--- src/rtl/prog_loader.sv ---
// rtl/prog_loader.sv - UART 8N1 program loader writing instruction memory
//
// Purpose:
//   Receives a length-prefixed program image over a serial line and writes it
//   into instruction memory from address 0, holding the CPU in reset until a
//   complete, valid image has been written.
//
// Optional feature (macro PROG_LOADER_CHECKSUM_EN):
//   Defined   : a trailing XOR checksum byte follows the data; mismatch -> error.
//   Undefined : the image is accepted as soon as L data bytes are written.
//
// Ports:
//   clk        system clock, rising edge
//   reset      asynchronous active-low reset
//   rx_in      serial input, idle high, asynchronous to clk
//   start      one-cycle pulse, re-arms the loader from DONE or ERR
//   mem_we     one-cycle instruction memory write strobe
//   mem_addr   write address
//   mem_wdata  write data
//   cpu_hold   high keeps the CPU in reset
//   load_done  image loaded and accepted
//   load_err   framing, length or checksum error

module prog_loader #(
   parameter int CLKS_PER_BIT = 16,
   parameter int ADDR_W       = 8
) (
   input  logic              clk,
   input  logic              reset,
   input  logic              rx_in,
   input  logic              start,
   output logic              mem_we,
   output logic [ADDR_W-1:0] mem_addr,
   output logic [7:0]        mem_wdata,
   output logic              cpu_hold,
   output logic              load_done,
   output logic              load_err
);

   localparam int HALF  = CLKS_PER_BIT / 2;
   localparam int CNT_W = $clog2(CLKS_PER_BIT);
   // Count/length width: must hold the value 256 (L=0) as well as 2^ADDR_W.
   localparam int CW    = (ADDR_W > 8) ? ADDR_W + 1 : 9;

   typedef enum logic [1:0] {RX_IDLE, RX_START, RX_DATA, RX_STOP} rx_state_t;
   typedef enum logic [2:0] {S_LEN, S_DATA, S_CSUM, S_DONE, S_ERR} ld_state_t;

   // ---------------------------------------------------------------- sync
   logic r_rx_s1, r_rx_s2, r_rx_d;
   logic w_fall;

   always_ff @(posedge clk or negedge reset) begin
      if (!reset) begin
         r_rx_s1 <= 1'b1;
         r_rx_s2 <= 1'b1;
         r_rx_d  <= 1'b1;
      end else begin
         r_rx_s1 <= rx_in;
         r_rx_s2 <= r_rx_s1;
         r_rx_d  <= r_rx_s2;
      end
   end

   assign w_fall = r_rx_d & ~r_rx_s2;

   // ------------------------------------------------------------ bit FSM
   rx_state_t        r_rx_state, w_rx_state_nxt;
   logic [CNT_W-1:0] r_baud_cnt;
   logic [2:0]       r_bit_idx;
   logic [7:0]       r_shift;
   logic             r_byte_valid;
   logic             r_frame_err;
   logic             w_tick_half, w_tick_full;

   assign w_tick_half = (r_baud_cnt == CNT_W'(HALF - 1));
   assign w_tick_full = (r_baud_cnt == CNT_W'(CLKS_PER_BIT - 1));

   always_comb begin
      w_rx_state_nxt = r_rx_state;
      case (r_rx_state)
         RX_IDLE:  if (w_fall) w_rx_state_nxt = RX_START;
         // Line high at mid start bit is a glitch: drop it silently.
         RX_START: if (w_tick_half) w_rx_state_nxt = r_rx_s2 ? RX_IDLE : RX_DATA;
         RX_DATA:  if (w_tick_full && r_bit_idx == 3'd7) w_rx_state_nxt = RX_STOP;
         RX_STOP:  if (w_tick_full) w_rx_state_nxt = RX_IDLE;
         default:  w_rx_state_nxt = RX_IDLE;
      endcase
   end

   always_ff @(posedge clk or negedge reset) begin
      if (!reset) begin
         r_rx_state <= RX_IDLE;
      end else begin
         r_rx_state <= w_rx_state_nxt;
      end
   end

   always_ff @(posedge clk or negedge reset) begin
      if (!reset) begin
         r_baud_cnt   <= '0;
         r_bit_idx    <= '0;
         r_shift      <= '0;
         r_byte_valid <= 1'b0;
         r_frame_err  <= 1'b0;
      end else begin
         // Counter restarts on every state change and after each data sample,
         // so the first data sample lands one full bit after mid start bit.
         if (r_rx_state == RX_IDLE || w_rx_state_nxt != r_rx_state ||
             (r_rx_state == RX_DATA && w_tick_full))
            r_baud_cnt <= '0;
         else
            r_baud_cnt <= r_baud_cnt + CNT_W'(1);

         if (r_rx_state == RX_START)
            r_bit_idx <= '0;
         else if (r_rx_state == RX_DATA && w_tick_full)
            r_bit_idx <= r_bit_idx + 3'd1;

         if (r_rx_state == RX_DATA && w_tick_full)
            r_shift <= {r_rx_s2, r_shift[7:1]};

         r_byte_valid <= (r_rx_state == RX_STOP) && w_tick_full &&  r_rx_s2;
         r_frame_err  <= (r_rx_state == RX_STOP) && w_tick_full && !r_rx_s2;
      end
   end

   // ----------------------------------------------------------- byte FSM
   ld_state_t         r_st, w_st_nxt;
   logic [CW-1:0]     r_len, r_cnt;
   logic [CW-1:0]     w_len;
   logic              w_len_bad, w_last;
   logic              r_mem_we;
   logic [ADDR_W-1:0] r_mem_addr;
   logic [7:0]        r_mem_wdata;
   logic              r_cpu_hold, r_load_done, r_load_err;
`ifdef PROG_LOADER_CHECKSUM_EN
   logic [7:0]        r_csum;
`endif

   // L=0 encodes a full 256-byte image.
   assign w_len     = (r_shift == 8'd0) ? CW'(256) : CW'(r_shift);
   assign w_len_bad = (ADDR_W < 8) && (w_len > CW'(2 ** ADDR_W));
   assign w_last    = ((r_cnt + CW'(1)) == r_len);

   always_comb begin
      w_st_nxt = r_st;
      case (r_st)
         S_LEN: begin
            if (r_frame_err)       w_st_nxt = S_ERR;
            else if (r_byte_valid) w_st_nxt = w_len_bad ? S_ERR : S_DATA;
         end
         S_DATA: begin
            if (r_frame_err) w_st_nxt = S_ERR;
`ifdef PROG_LOADER_CHECKSUM_EN
            else if (r_byte_valid && w_last) w_st_nxt = S_CSUM;
`else
            else if (r_byte_valid && w_last) w_st_nxt = S_DONE;
`endif
         end
`ifdef PROG_LOADER_CHECKSUM_EN
         S_CSUM: begin
            if (r_frame_err)       w_st_nxt = S_ERR;
            else if (r_byte_valid) w_st_nxt = (r_shift == r_csum) ? S_DONE : S_ERR;
         end
`endif
         // Start takes priority; received bytes are ignored here.
         S_DONE, S_ERR: if (start) w_st_nxt = S_LEN;
         default: w_st_nxt = S_LEN;
      endcase
   end

   always_ff @(posedge clk or negedge reset) begin
      if (!reset) begin
         r_st <= S_LEN;
      end else begin
         r_st <= w_st_nxt;
      end
   end

   always_ff @(posedge clk or negedge reset) begin
      if (!reset) begin
         r_len       <= '0;
         r_cnt       <= '0;
         r_mem_we    <= 1'b0;
         r_mem_addr  <= '0;
         r_mem_wdata <= '0;
         r_cpu_hold  <= 1'b1;
         r_load_done <= 1'b0;
         r_load_err  <= 1'b0;
`ifdef PROG_LOADER_CHECKSUM_EN
         r_csum      <= '0;
`endif
      end else begin
         r_mem_we    <= 1'b0;
         // Status follows the next state so it changes with the transition.
         r_cpu_hold  <= (w_st_nxt != S_DONE);
         r_load_done <= (w_st_nxt == S_DONE);
         r_load_err  <= (w_st_nxt == S_ERR);

         if (r_st == S_LEN && r_byte_valid) begin
            r_len <= w_len;
            r_cnt <= '0;
`ifdef PROG_LOADER_CHECKSUM_EN
            r_csum <= '0;
`endif
         end

         if (r_st == S_DATA && r_byte_valid) begin
            r_mem_we    <= 1'b1;
            r_mem_addr  <= r_cnt[ADDR_W-1:0];
            r_mem_wdata <= r_shift;
            r_cnt       <= r_cnt + CW'(1);
`ifdef PROG_LOADER_CHECKSUM_EN
            r_csum      <= r_csum ^ r_shift;
`endif
         end

         if ((r_st == S_DONE || r_st == S_ERR) && start)
            r_mem_addr <= '0;
      end
   end

   assign mem_we    = r_mem_we;
   assign mem_addr  = r_mem_addr;
   assign mem_wdata = r_mem_wdata;
   assign cpu_hold  = r_cpu_hold;
   assign load_done = r_load_done;
   assign load_err  = r_load_err;

endmodule

--- config.mk ---
export PLATFORM = asap7
export DESIGN_NAME = prog_loader
export DESIGN_NICKNAME = d
export VERILOG_FILES = /design/src/rtl/prog_loader.sv
export SDC_FILE = /design/constraint.sdc
export NUM_CORES = 1
export LEC_CHECK = 0
export BUFFER_PORTS_ARGS = -buffer_cell BUFx2_ASAP7_75t_R
export CAP_MARGIN = 5
export CORE_MARGIN = 1
export CORE_UTILIZATION = 55
export CORNER = TC
export CTS_BUF_LIST = BUFx4_ASAP7_75t_R
export CTS_CLUSTER_DIAMETER = 30
export DETAILED_ROUTE_END_ITERATION = 8
export PLACE_DENSITY = 0.82
export SLEW_MARGIN = 15
export SYNTH_ARGS = -nofsm -noshare
export SYNTH_HDL_FRONTEND = slang
export SYNTH_SLANG_ARGS = --single-unit
--- constraint.sdc ---
# times in ps, capacitances in fF
create_clock -name clk -period 280 [get_ports clk]
set_input_delay 14 -clock clk [delete_from_list [all_inputs] [get_ports clk]]
set_output_delay 14 -clock clk [all_outputs]
set_load 2 [all_outputs]
==> results of run 1 <==
layout make-up:
cell class                      instances  area [um2]  area share
Sequential cell                        61       23.12      0.4260
Inverter                               42       1.852     0.03411
Clock inverter                          5      0.3353    0.006178
Tap cell                               66       1.925     0.03546
Clock buffer                           11       1.123     0.02068
Timing Repair Buffer                   59       4.768     0.08783
Multi-Input combinational cell        176       18.49      0.3406
Tie cell                               61       2.668     0.04915
flip-flops by register name (all words and copies together), names as in the netlist, 2 cells and up:
signal,flops
r_cnt,9
r_len,9
r_bit_idx,3
mem_wdata,8
r_shift,8
r_baud_cnt,4
mem_addr,8
r_rx_state,2
final timing paths:
kind	from	endpoint	slack, ps	cells after the start
min	rx_in	r_rx_s1	3	4
max reg2reg	r_cnt[3]	cpu_hold	-6	7
max	r_cnt[3]	cpu_hold	-6	7
min reg2reg	r_rx_s1	r_rx_s2	47	1
max in group asynchronous	reset	r_cnt[1]	198	5
min in group asynchronous	reset	cpu_hold	3	4
synth_stat cells:
master and instances:
DFFASRHQNx1_ASAP7_75t_R 61, INVx1_ASAP7_75t_R 42, NAND2x1_ASAP7_75t_R 27, AOI21x1_ASAP7_75t_R 17, AND3x1_ASAP7_75t_R 16, OR3x1_ASAP7_75t_R 16
OA21x2_ASAP7_75t_R 15, AND2x2_ASAP7_75t_R 14, BUFx2_ASAP7_75t_R 12, AO21x1_ASAP7_75t_R 11, OA211x2_ASAP7_75t_R 10, XNOR2x2_ASAP7_75t_R 10
NOR2x1_ASAP7_75t_R 8, OAI21x1_ASAP7_75t_R 7, XOR2x2_ASAP7_75t_R 5, OAI22x1_ASAP7_75t_R 4, OR2x2_ASAP7_75t_R 4, AND4x1_ASAP7_75t_R 2
AND5x1_ASAP7_75t_R 2, BUFx6f_ASAP7_75t_R 2, AND4x2_ASAP7_75t_R 1, AO32x1_ASAP7_75t_R 1, AOI221x1_ASAP7_75t_R 1, NAND3x1_ASAP7_75t_R 1
OR2x6_ASAP7_75t_R 1, OR4x1_ASAP7_75t_R 1, OR4x2_ASAP7_75t_R 1, TIEHIx1_ASAP7_75t_R 1, XNOR2x1_ASAP7_75t_R 1
power groups by stage:
stage               Combinational [W]  Clock, W  Sequential (W)
finish                      0.0000756  0.000170        0.000180
floorplan                   0.0000603         0        0.000180
global route                0.0000804  0.000179        0.000181
detailed placement          0.0000730         0        0.000184
CTS                         0.0000752  0.000170        0.000180
global placement            0.0000719         0        0.000184
kinds of logic (layout without fill, tap and decap cells):
kind of cell / after synthesis / count (layout) / share of synthesized area
other: 1 / 61 / 0.0009794
XOR/XNOR: 16 / 16 / 0.05779
AND/OR/NAND/NOR: 94 / 94 / 0.1913
buffers and inverters: 56 / 117 / 0.06725
flip-flops: 61 / 61 / 0.5178
AO/OA/AOI/OAI: 66 / 66 / 0.1649
critical path, cell delays in order (launching register included):
cell,delay [ps]
DFFASRHQNx1_ASAP7_75t_R,64
OR4x1_ASAP7_75t_R,54
OR4x2_ASAP7_75t_R,52
OR2x6_ASAP7_75t_R,30
XNOR2x1_ASAP7_75t_R,20
AND4x2_ASAP7_75t_R,20
BUFx3_ASAP7_75t_R,17
NOR2x1_ASAP7_75t_R,9
cell usage in the layout (no fill, tap or decap), drive strengths merged:
cell type,n
OA21,15
INV,47
AND4,3
AND2,14
NOR2,8
OR3,16
AND3,16
DFFASRHQN,61
OAI21,7
XNOR2,11
NAND2,27
AOI221,1
AO32,1
OR2,5
OA211,10
OAI22,4
AOI21,17
NAND3,1
OR4,2
XOR2,5
AND5,2
TIEHI,61
AO21,11
BUF,70
through the flow:
step                hold slack (ps)  power (W)  setup TNS (ps)  instances  worst slack, ps
floorplan                    -12.67  0.0002402          -36.67        354           -28.26
CTS                           1.743  0.0004251          -7.707        481           -4.891
global route                 0.8357  0.0004398          -19.31        481           -10.39
finish                        3.194  0.0004251          -11.75        481           -5.910
detailed placement            20.19  0.0002575          -2.747        456           -2.154
global placement              20.07  0.0002560               0        456            2.548
metal layers:
layer / wire [um] / vias up / global-route usage
M7: 0 / - / 0
M6: 0 / 0 / 0
M5: 16 / 0 / 0.02335
M4: 66 / 19 / 0.02412
M3: 370 / 177 / 0.1666
M2: 250 / 1640 / 0.1600
M1: - / 1131 / -
what timing repair did:
action                                  CTS  global route
cloned                                    0             0
endpoints found under the setup margin    2             2
hold endpoints to repair                 29             0
setup buffers                             1             0
hold buffers                              8             0
pin swaps                                 1             0
==> impl.org, run 1 <==
** Layout
- Final antenna diode count :: 0
- Number of nets in the final layout :: 414
- With fillers left out, the area of the finished cells amounts to 54.28 um2.
- Fill cell instance count of the final layout :: 396
- Of the cells placed in the final design, the portion with a size suffix greater than 1 is 0.3301.
- Post-layout utilization of the core :: 0.6796
- The area growth from synthesis to layout is 21.55%.

** Status
- Violations in the final reports :: setup timing
- Result of the run :: finished with violations

** Global routing
- Entering global routing, the biggest net connects 33 pins.
- Remaining global-route overflow :: 0
- First-pass GRT wire length :: 1.222 mm
- The via count of the first global-routing pass was 2762.
- All-layer global routing usage :: 0.07685

** Clock network
- TritonCTS built the clock tree.
- After clock tree synthesis, the clock-pin slew on the worst setup and hold paths is 21 ps.
- Gates resized during post-CTS repair numbered 0.
- Counting the buffers created by CTS gives 9.
- The clock passes through at most 2 buffers.
- Clk Latency, worst-skew pair :: 61 ps
- The clock tree synthesis step divided the H-tree into 3 levels.
- The cell sitting at the root of the clock tree is a BUFx4_ASAP7_75t_R.
- CTS saw 61 sinks.

** Die
- The initial utilization of the core area, before any placement, comes to 0.5592.
- Core area :: 79.87 um2
- The die is 11.01 um wide.
- Floorplan die area :: 121.2 um2
- Number of core rows :: 33
- Die Y :: 11.01 um
- Top-level I/O count :: 24

** Timing
- Headroom to the max-slew limit :: 0.6924
- RSZ-0062 raised after global routing :: yes
- Counting I/O delays and the setup requirement, the final critical path takes 285.9 ps.
- Final setup violation count :: 2
- The final count of pins violating max slew is 0.
- Across all setup checks in the final design, the least slack found is -5.910 ps.
- Hold Vio Cnt, Final :: 0
- For the pin with the worst max-slew slack, the measured transition is 98.45 ps.
- Max Clock Freq :: 3498 MHz
- Final clock period utilization by the worst path :: 1.021
- Skew final :: 3.699 ps

** Critical path
- Nature of the critical path startpoint :: register
- Required arrival time at the worst endpoint :: 324 ps
- Critical path class :: reg2reg
- Largest driver fanout on the critical path :: 4
- Worst Setup End Kind :: register
- At the worst endpoint, the arrival time is 329 ps.

** Detailed routing
- After detailed routing, the average wire length per cell comes to 1.464 um.
- The final layout contains routed wiring with a total length of 704 um.
- Drt via density :: 6.168
- Via Count :: 2967
- The detail route stage leaves a number of antenna-violating nets equal to 0.
- The pre-antenna-repair detailed-routing pass consisted of 2 iterations.
- After the first detailed-routing iteration, the DRC count stood at 63.
- For this run, design rule violations remaining after detail routing come to 0.

** Synthesis
- Cell variety after synth :: 29
- In the synthesized netlist, the number of instances is 294.
- Synth warn :: 1
- Each instance of the synthesized netlist takes up on average 0.1519 um2.
- The synthesized design spends more area on one cell type than any other, namely DFFASRHQNx1_ASAP7_75t_R.
- The share of the Yosys chip area taken by registers is 0.5178.
- The share of synthesized area in the top cell type comes to 0.5178.
- In this run, synthesis produced a sequential element count of 61.
- Synth area leaders :: DFFASRHQNx1_ASAP7_75t_R, NAND2x1_ASAP7_75t_R, AOI21x1_ASAP7_75t_R, INVx1_ASAP7_75t_R, XNOR2x2_ASAP7_75t_R
- In this run the cell area of the synthesized design comes to 44.66 um2.

** Pwr
- Switching component of the power :: 0.0001455 W
- Pwr dens :: 7831 nW/um2
- Peak VDD IR :: 0.002339 V
- Internal power comes to 0.0002795 W.
- Of the total power, combinational logic draws 0.178.
- Leakage :: 45.49 nW
- Switching Share :: 0.3424
- Share of total power in the clock network :: 0.399
- The share of total power dissipated in sequential elements is 0.423.

** Placed design
- The count of buffers added on input and output ports is 23.
- Final Wtd Congestion :: 0.5604
- Half-perimeter wire length after detailed placement :: 514.1 um
- Post-placement cell area :: 52.15 um2

** Flow run
- The tool flagged a number of max-cap violations equal to 0.

** Hold path
- Class of the tightest hold or removal check :: in2reg
No activity file was read; power rests on OpenSTA's default activity.
==> run 2: changes to the inputs <==
--- a/config.mk
+++ b/config.mk
@@ -6,14 +6,16 @@
 export NUM_CORES = 1
 export LEC_CHECK = 0
 export BUFFER_PORTS_ARGS = -buffer_cell BUFx2_ASAP7_75t_R
-export CAP_MARGIN = 5
+export CAP_MARGIN = 0
 export CORE_MARGIN = 1
 export CORE_UTILIZATION = 55
 export CORNER = TC
 export CTS_BUF_LIST = BUFx4_ASAP7_75t_R
 export CTS_CLUSTER_DIAMETER = 30
 export DETAILED_ROUTE_END_ITERATION = 8
+export HOLD_SLACK_MARGIN = 3.0
 export PLACE_DENSITY = 0.82
+export SKIP_CTS_REPAIR_TIMING = 1
 export SLEW_MARGIN = 15
 export SYNTH_ARGS = -nofsm -noshare
 export SYNTH_HDL_FRONTEND = slang
==> run 2 against run 1 <==
Against the previous run:
- the flow still finishes with violations (setup timing)
- sequential share of layout area is 0.17 points lower
- first-iteration DRC count rose by 4.8%
- via count increased by 0.34%
- global-route usage shrank 0.18 points
- cell count is 0.62% higher
- critical path type unchanged
- critical endpoint is now load_done
- largest power group unchanged
==> impl.org, run 2 (same netlist as run 1, synthesis figures left out) <==
** Status
- The run finished, with violations left.
- Violations in the final reports :: setup timing

** Detailed routing
- Via Count :: 2977
- Number of remaining DRC errors :: 0
- In this run, the number of DRC markers left after iteration 0 of detailed routing was 66.
- Post-route antenna net violation count :: 0
- Routed length on M3 :: 379 um
- Number of detailed-route iterations in the first pass :: 2
- In the routed layout, each cell is associated on average with a via count of 6.151.
- Detailed routing placed a total of 74 um of wire on M4.
- Post-detailed-routing wire length :: 720 um
- Highest metal layer used by the detailed router :: M5
- The detailed router put a total of 249 um of wire on M2.
- Dividing the detail-routed wire length by the instance count gives 1.488 um.

** Die
- From bottom edge to top edge, the die measures 11.01 um.
- Floorplan die width :: 11.01 um
- Floorplan die area :: 121.2 um2
- Core area :: 79.87 um2
- Initial core utilization :: 0.5592
- The initialized floorplan defines 33 standard-cell rows.
- 24 I/O pins were placed.

** Timing
- The worst pin sits at a relative slew slack of 0.6883.
- Max-slew violation count :: 0
- Hold Worst Slack :: 6.542 ps
- Fin worst setup slack :: -5.624 ps
- Worst-Margin Slew :: 99.75 ps
- Static timing analysis puts the maximum clock frequency at 3501 MHz.
- Skew final :: 3.687 ps
- Setup repair after global routing could not meet its margin everywhere.
- Final clock period utilization by the worst path :: 1.020
- Setup violations remaining at the end of the flow were counted as 2.
- Clock period minus final worst setup slack :: 285.6 ps
- The final number of hold-violating endpoints is 0.

** Layout
- Fill cell instance count of the final layout :: 394
- Of the cells placed in the final design, the portion with a size suffix greater than 1 is 0.3349.
- Final antenna diode count :: 0
- Post-route cell area :: 54.50 um2
- The final layout contains 417 nets.
- The largest registers in the layout are r_cnt x9, r_len x9.
- Post-layout utilization of the core :: 0.6824
- Footprint of the multi-input gates :: 18.49 um2
- In the final layout, flip-flops and latches occupy 23.12 um2.
- Area growth from synthesis to final layout :: 22.04%
- Most frequent cells in the layout :: DFFASRHQNx1_ASAP7_75t_R, TIEHIx1_ASAP7_75t_R, INVx1_ASAP7_75t_R, BUFx2_ASAP7_75t_R

** Clock network
- Inserted Clock Buffers :: 9
- Clock root buffer :: BUFx4_ASAP7_75t_R
- CTS H-tree depth :: 3
- Clk Latency, worst-skew pair :: 61 ps
- No sink is reached through more buffers than the 2 on the longest clock path.
- Reg clk slew, reported paths :: 20 ps
- TritonCTS built the clock tree.
- CTS saw 61 sinks.

** Critical path
- The worst setup path is launched from a register.
- For the worst flop-to-flop path, the logic depth is 6.
- Cell with the biggest individual delay on the critical path :: DFFASRHQNx1_ASAP7_75t_R
- Of all nets on the critical path, the largest fanout is 4.
- In this run the critical register-to-register path is launched from r_cnt[2].
- Required arrival time at the worst endpoint :: 325 ps
- CP cell instances :: OR4x1 -> OR3x1 -> XOR2x2 -> OA211x2 -> AND4x2 -> OR2x2
- Register-to-register setup slack :: -6 ps
- The worst setup path is captured at a register.
- Worst reg2reg endpoint :: load_done
- Critical path class :: reg2reg
- Biggest cell delay along the critical path :: 63 ps
- At the worst endpoint, the arrival time is 330 ps.

** Global routing
- After global routing the overflow that remains totals 0.
- Maximum number of pins on one net before global-route repair :: 33
- The first global-routing pass estimated 1.196 mm of wire.
- Via count of the first global-routing pass :: 2714
- For this run, the total global-route usage over all layers was measured as 0.07504.

** Placed design
- Post-placement cell area :: 52.15 um2
- Half-perimeter wire length after detailed placement :: 514.1 um
- Input/output buffers :: 23
- At the end of routability-driven placement, the weighted congestion stood at 0.5604.

** Hold path
- The worst hold path begins at start.
- Cell depth of the worst hold path :: 5
- The worst hold path terminates at load_err.
- The tightest min-delay check is of the in2reg type.

** Pwr
- Power spread over the standard cell area amounts to 7809 nW/um2.
- Summing internal, switching and leakage power gives 0.0004256 W.
- Across the VDD grid, the largest voltage drop is 0.002339 V.
- Leakage :: 45.70 nW

** Flow run
- The tool flagged a number of max-cap violations equal to 0.
run 2: cell count changes in the layout (fill, tap and decap cells not counted), sizes merged:
cell,delta
BUF,+3
run 2: layer usage:
metal,vias up,GRT usage
M7,-,0
M6,0,0
M5,0,0.02404
M4,19,0.02445
M3,181,0.1607
M2,1640,0.1566
M1,1137,-
run 2: power by group:
part,internal [W],switching (W)
Clock,0.0000758,0.0000936
Sequential,0.000167,0.0000126
Combinational,0.0000370,0.0000393
Total,0.000280,0.000146
run 2: final cells by class:
class,instances,area share
Clock inverter,5,0.006153
Tie cell,61,0.04896
Clock buffer,11,0.02060
Tap cell,66,0.03531
Sequential cell,61,0.4243
Timing Repair Buffer,62,0.09149
Multi-Input combinational cell,176,0.3392
Inverter,42,0.03398
run 2: worst max-delay path by stage:
| stage | from | to | slack (ps) | cells past startpoint |
|---|---|---|---|---|
| floorplan | r_cnt[0] | load_done | -28 | 7 |
| global placement | r_cnt[3] | load_done | 3 | 6 |
| detailed placement | r_cnt[3] | load_done | -2 | 6 |
| CTS | r_cnt[0] | load_done | -5 | 6 |
| global route | r_cnt[3] | cpu_hold | -11 | 7 |
| finish | r_cnt[2] | load_done | -6 | 6 |
run 2: worst max-delay path: cells and delay by family (launching register included):
family	cells	cell delay, ps
xor+xnor	1	35
simple gates	4	146
compound gates	1	25
flops	1	63
run 2: per-stage QoR:
stage                     setup TNS, ps  worst slack, ps  instances
after floorplan                  -36.67           -28.26        354
after global placement                0            2.548        456
after detailed placement         -2.747           -2.154        456
after CTS                        -9.356           -5.454        472
after global routing             -20.45           -10.93        484
final                            -10.94           -5.624        484
